<file path="src/rtl/pwm_pkg.sv">
// pwm_pkg: types and helpers shared by the PWM config sequencer and generator.
// The time conversion mirrors the generator, including its width truncation.
package pwm_pkg;

   typedef enum logic [1:0] {IDLE, RUN, RAMP, STOP} pwm_state_t;

   localparam int unsigned NS_PER_US = 1000;

   function automatic logic [63:0] us_to_cycles(
      input logic [63:0] value,
      input int unsigned clk_period,
      input int unsigned dw
   );
      logic [63:0] ns;
      ns = value * 64'(NS_PER_US);
      if (dw < 64) ns = ns & ((64'd1 << dw) - 64'd1);
      return ns / 64'(clk_period);
   endfunction

   function automatic logic cfg_valid_chk(
      input logic [63:0] period,
      input logic [63:0] duty,
      input int unsigned dw
   );
      logic [63:0] ns;
      ns = period * 64'(NS_PER_US);
      return (period != 64'd0) && (duty <= period) &&
             ((dw >= 64) || ((ns >> dw) == 64'd0));
   endfunction

endpackage

</file>
<file path="src/rtl/pwm_frame_timer.sv">
// pwm_frame_timer: frame counter that tracks the PWM generator cycle for cycle.
// boundary is the last cycle of a frame; with a zero period every cycle is one.
module pwm_frame_timer #(
   parameter int DATA_WIDTH = 32
) (
   input  logic                  clk,
   input  logic                  rst,
   input  logic [DATA_WIDTH-1:0] period_cycles,
   output logic                  boundary,
   output logic                  frame_start
);

   localparam logic [DATA_WIDTH-1:0] ONE = DATA_WIDTH'(1);

   logic [DATA_WIDTH-1:0] frame_cnt;

   assign boundary    = !(frame_cnt < period_cycles);
   assign frame_start = boundary;

   always_ff @(posedge clk or negedge rst) begin
      if (!rst) begin
         frame_cnt <= ONE;
      end else if (boundary) begin
         frame_cnt <= ONE;
      end else begin
         frame_cnt <= frame_cnt + ONE;
      end
   end

endmodule

</file>
<file path="src/rtl/pwm_ramp_ctrl.sv">
// pwm_ramp_ctrl: validates period/duty requests and hands them to the PWM
// generator only at frame boundaries, optionally ramping duty per frame.
import pwm_pkg::*;

module pwm_ramp_ctrl #(
   parameter int CLK_PERIOD = 100,
   parameter int DATA_WIDTH = 32,
   parameter int STEP_US    = 1
) (
   input  logic                  clk,
   input  logic                  rst,
   input  logic                  enable,
   input  logic                  cfg_valid,
   output logic                  cfg_ready,
   input  logic [DATA_WIDTH-1:0] cfg_period_us,
   input  logic [DATA_WIDTH-1:0] cfg_duty_us,
   input  logic                  cfg_ramp_en,
   output logic                  cfg_err,
   output logic [DATA_WIDTH-1:0] pwm_period_us,
   output logic [DATA_WIDTH-1:0] pwm_duty_us,
   output logic                  frame_start,
   output logic                  busy
);

   localparam int DW = DATA_WIDTH;
   localparam logic [DW-1:0] STEP = DW'(STEP_US);

   pwm_state_t    state;
   logic          pending;
   logic [DW-1:0] sh_period;
   logic [DW-1:0] sh_duty;
   logic          sh_ramp;
   logic [DW-1:0] tgt;
   logic          ramp_en;

   logic [DW-1:0] p_cyc;
   logic          boundary;
   logic          xfer;
   logic          cfg_ok;
   logic          apply;
   logic [DW-1:0] per_n;
   logic [DW-1:0] tgt_n;
   logic          ramp_n;
   logic [DW-1:0] base;
   logic [DW-1:0] goal;
   logic [DW-1:0] duty_n;

   function automatic logic [DW-1:0] toward(
      input logic [DW-1:0] d,
      input logic [DW-1:0] t
   );
      if (d < t) return (t - d > STEP) ? d + STEP : t;
      return (d - t > STEP) ? d - STEP : t;
   endfunction

   assign p_cyc = DW'(us_to_cycles(64'(pwm_period_us), CLK_PERIOD, DW));

   pwm_frame_timer #(
      .DATA_WIDTH(DW)
   ) u_timer (
      .clk          (clk),
      .rst          (rst),
      .period_cycles(p_cyc),
      .boundary     (boundary),
      .frame_start  (frame_start)
   );

   assign cfg_ready = !pending && rst;
   assign xfer      = cfg_valid && cfg_ready;
   assign cfg_ok    = cfg_valid_chk(64'(cfg_period_us), 64'(cfg_duty_us), DW);
   assign busy      = pending || (state == RAMP) || (state == STOP);

   always_comb begin
      apply  = pending && boundary && ((state != IDLE) || enable);
      per_n  = pwm_period_us;
      tgt_n  = tgt;
      ramp_n = ramp_en;
      base   = pwm_duty_us;
      if (apply) begin
         per_n  = sh_period;
         tgt_n  = sh_duty;
         ramp_n = sh_ramp;
         if (pwm_duty_us > sh_period) base = sh_period;
      end
      // Disabling forces the goal to zero; the stored target survives re-enable.
      goal   = enable ? tgt_n : '0;
      duty_n = base;
      if (boundary && ((state != IDLE) || apply)) begin
         duty_n = ramp_n ? toward(base, goal) : goal;
      end
   end

   always_ff @(posedge clk or negedge rst) begin
      if (!rst) begin
         state         <= IDLE;
         pending       <= 1'b0;
         sh_period     <= '0;
         sh_duty       <= '0;
         sh_ramp       <= 1'b0;
         tgt           <= '0;
         ramp_en       <= 1'b0;
         pwm_period_us <= '0;
         pwm_duty_us   <= '0;
         cfg_err       <= 1'b0;
      end else begin
         pwm_period_us <= per_n;
         pwm_duty_us   <= duty_n;
         tgt           <= tgt_n;
         ramp_en       <= ramp_n;
         cfg_err       <= xfer && !cfg_ok;
         if (apply) begin
            pending <= 1'b0;
         end else if (xfer && cfg_ok) begin
            pending   <= 1'b1;
            sh_period <= cfg_period_us;
            sh_duty   <= cfg_duty_us;
            sh_ramp   <= cfg_ramp_en;
         end
         unique case (state)
            IDLE: begin
               if (apply) state <= (duty_n == tgt_n) ? RUN : RAMP;
            end
            RUN, RAMP, STOP: begin
               if (!enable) state <= (duty_n == '0) ? IDLE : STOP;
               else state <= (duty_n == tgt_n) ? RUN : RAMP;
            end
         endcase
      end
   end

endmodule
</file>
<file path="config.mk">
export PLATFORM = ihp-sg13g2
export DESIGN_NAME = pwm_ramp_ctrl
export DESIGN_NICKNAME = d
export VERILOG_FILES = /design/src/rtl/pwm_pkg.sv /design/src/rtl/pwm_frame_timer.sv /design/src/rtl/pwm_ramp_ctrl.sv
export SDC_FILE = /design/constraint.sdc
export NUM_CORES = 2
export LEC_CHECK = 0
export BUFFER_PORTS_ARGS = -buffer_cell sg13g2_buf_2
export CAP_MARGIN = 5
export CORE_ASPECT_RATIO = 1.4
export CORE_MARGIN = 35
export CORE_UTILIZATION = 26
export DETAILED_ROUTE_END_ITERATION = 7
export SYNTH_ARGS = -nofsm -noshare
export SYNTH_HDL_FRONTEND = slang
export SYNTH_SLANG_ARGS = --single-unit
</file>
<file path="constraint.sdc">
create_clock -name clk -period 22.5 [get_ports clk]
set_input_delay 2.25 -clock clk [delete_from_list [all_inputs] [get_ports clk]]
set_output_delay 2.25 -clock clk [all_outputs]
set_load 0.01 [all_outputs]
</file>
==> flow_metrics.py <==
metrics = {
    "clocking": {
        "cts_buffer_depth": 3,
        "clk_pin_slew_ns": 0.02,
        "cts_made_buffers": 49,
        "clockRootBuffer": "buf_16",
        "clock_latency_ns": 0.33,
        "ctsHoldBuffers": 0,
        "htreeDepth": 5,
        "clock_sinks": 192,
        "cts_tree": "built",
    },
    "sta": {
        "slew_violations": 0,
        "clock.fmax_mhz": 47.0,
        "relSlewSlack": 0.762,
        "whs_ns": 0.272,
        "setup_ws_ns": 1.24,
        "drv_fanout": 1,
        "period_needed_ns": 21.26,
        "tightest_slew_ns": 0.596,
        "setup_viol": 0,
        "hold_viol_final": 0,
        "post-route-period-util": 0.945,
        "skew_ns": 0.0214,
        "fin_setup_tns_ns": 0,
    },
    "place": {
        "io_buffers": 136,
        "dp_hpwl_um": 190000,
        "routabilityCongestion": 0.662,
        "place_ws_ns": 0.655,
    },
    "critical_path": {
        "cpPeakStageDelay_ns": 0.38,
        "timing.rr.end": "state[0]",
        "worstPathArrival_ns": 21.44,
        "cp_top_family": "simple AND/OR/NAND/NOR gates",
        "r2r_start": "pwm_period_us[14]",
        "cp-start-kind": "flop",
        "worstRegToRegCells": 116,
        "cp_slowest_cell": "a221oi_1",
        "crit_required_ns": 22.68,
        "path_max_fanout": 8,
        "crit_end": "state[0]",
        "crit_path_frequent_cell": "buf_1",
        "cp_num_buf_inv": 27,
        "cp-startpoint": "pwm_period_us[14]",
        "path_depth": 116,
        "regToRegSetupSlack_ns": 1.24,
        "worstSetupEndpointType": "flop",
        "critPathKind": "reg -> reg",
    },
    "final_layout": {
        "finalNetCount": 6583,
        "synthToLayoutAreaGrowth_pct": -3.80,
        "drive_above_1_share": 0.0542,
        "antenna_cells": 0,
    },
    "yosys": {
        "synth_cell_types": 43,
        "synth_seq_area_share": 0.124,
        "yosysWarnings": 1,
        "mappedNetlistNets": 6785,
        "synth_ff_type": "dfrbpq_1",
        "syn_area_um2": 76100,
        "synthCells": 6716,
        "synth_seq_cells": 192,
        "synth_area_per_cell_um2": 11.3,
    },
    "routing": {
        "wl_um": 225000,
        "drcViolationCount": 0,
        "dr.pass1.iters": 5,
        "drt_iter0_drc": 4914,
        "routedWlPerCell_um": 34.6,
        "ant_nets": 0,
        "routed_via_density": 7.58,
        "vias": 49367,
    },
    "pwr": {
        "peakVddDrop_v": 0.000797,
        "fin_total_pwr_w": 0.00127,
        "p_leak_nw": 13800,
        "p_per_area_nw_per_um2": 17.4,
    },
    "hold_path": {
        "hp-class": "reg -> reg",
    },
    "floorplanning": {
        "start_util": 0.262,
        "die_x_um": 527,
        "die_h_um": 710,
        "die_area_um2": 374000,
        "io_pins": 137,
        "rows": 168,
        "well_tap_count": 0,
        "coreArea_um2": 290000,
    },
    "status": {
        "run_status": "complete, but fails checks",
        "violations": "fanout limit",
    },
    "global_route": {
        "grt_antenna_before_repair": 0,
        "grt_usage": 0.0739,
        "overflow": 0,
        "first_global_vias": 43411,
        "grt_start_max_net_pins": 17,
        "grt_pass1_wl_um": 326000,
    },
    "run": {
        "maxCapViolCount": 0,
    },
}
where the power goes:
part | internal [W] | switching [W]
clock network | 0.000316 | 0.000136
registers | 0.000477 | 0.0000229
logic | 0.000120 | 0.000187
worst min path at each step:
stage          slack (ns)  depth (start not counted)   startpoint           to
2_1_floorplan        0.25                          2  sh_duty[31]  sh_duty[31]
3_3_place_gp         0.27                          1  sh_duty[25]  sh_duty[25]
3_5_place_dp         0.27                          2  sh_duty[31]  sh_duty[31]
4_1_cts              0.27                          2  sh_duty[31]  sh_duty[31]
5_1_grt              0.28                          1  sh_duty[26]  sh_duty[26]
6_report             0.27                          1  sh_duty[26]  sh_duty[26]
cells in the final DEF (no fill, tap or decap), drive strengths merged:
| cell type | n |
|---|---|
| and3 | 48 |
| xnor2 | 466 |
| a22oi | 186 |
| nor2b | 128 |
| nor4 | 112 |
| or2 | 81 |
| nand3b | 33 |
| and4 | 35 |
| a21oi | 537 |
| buf | 712 |
| dfrbpq | 192 |
| nand4 | 92 |
| or4 | 32 |
| or3 | 40 |
| o21ai | 710 |
| a21o | 206 |
| nand2b | 163 |
| nand2 | 682 |
| xor2 | 125 |
| inv | 283 |
| nor3 | 194 |
| and2 | 203 |
| nor2 | 644 |
| a221oi | 201 |
| mux2 | 177 |
| nand3 | 230 |
routing by layer:
layer / track usage / vias up / wire length (um) / share of wire
Metal1: - / 22592 / - / -
Metal3: 0.101 / 3775 / 86000 / 0.38
Metal2: 0.186 / 22809 / 103000 / 0.46
Metal5: 0.000959 / - / 1810 / 0.0080
Metal4: 0.0179 / 191 / 34500 / 0.15
metrics by stage:
stage | utilization | cells | area, um^2
2_1_floorplan | - | 6716 | 76100
3_3_place_gp | 0.243 | 6413 | 70500
3_5_place_dp | 0.243 | 6413 | 70500
4_1_cts | 0.251 | 6462 | 72700
5_1_grt | 0.252 | 6512 | 73200
6_report | 0.252 | 6512 | 73200
logic make-up after synthesis:
family | share of synthesized area
simple gates | 0.315
compound gates | 0.250
buf+inv | 0.156
xor+xnor | 0.113
flops | 0.124
mux | 0.0423
cell type report:
cell class	instances	area [um^2]
clock buffers	49	2220
fillers	20578	217000
inverters	283	1580
multi-input cells	5325	54800
flip-flops and latches	192	9410
repair buffers	663	5140
registers in the layout (all words and copies together), names as in the netlist:
signal / cells
sh_ramp: 1
pwm_period_us: 32
state: 2
tgt: 32
sh_period: 32
ramp_en: 1
pwm_duty_us: 32
pending: 1
u_timer.frame_cnt: 26
cfg_err: 1
sh_duty: 32
what timing repair did:
item | CTS | global route
setup buffers | 0 | 50
endpoints found under the setup margin | 0 | 34
resized for setup | 0 | 5
cell usage after synthesis (20+ instances only):
cell type  count  area share
buf_4        239       0.046
a21oi_1      515       0.061
nor2b_1      125       0.015
nor3_1       176       0.021
and4_1        35      0.0067
nand2_1      664       0.063
nor4_1        86       0.012
nor2_1       624       0.060
nand4_1       92       0.013
a21o_1       201       0.034
and3_1        39      0.0065
buf_8         78       0.024
and2_1       202       0.024
a21oi_2       22      0.0042
xnor2_1      466       0.089
or2_1         81      0.0097
dfrbpq_1     192        0.12
inv_1        267       0.019
nand3b_1      33      0.0055
buf_1        335       0.032
buf_2        260       0.031
xor2_1       125       0.024
nor4_2        26      0.0074
nand2b_1     161       0.019
or4_1         32      0.0061
o21ai_1      710       0.085
nand3_1      230       0.027
nor2_2        20      0.0029
or3_1         40      0.0067
mux2_1       174       0.042
a221oi_1     201       0.038
a22oi_1      186       0.027
(Power assumes the default switching activity.)
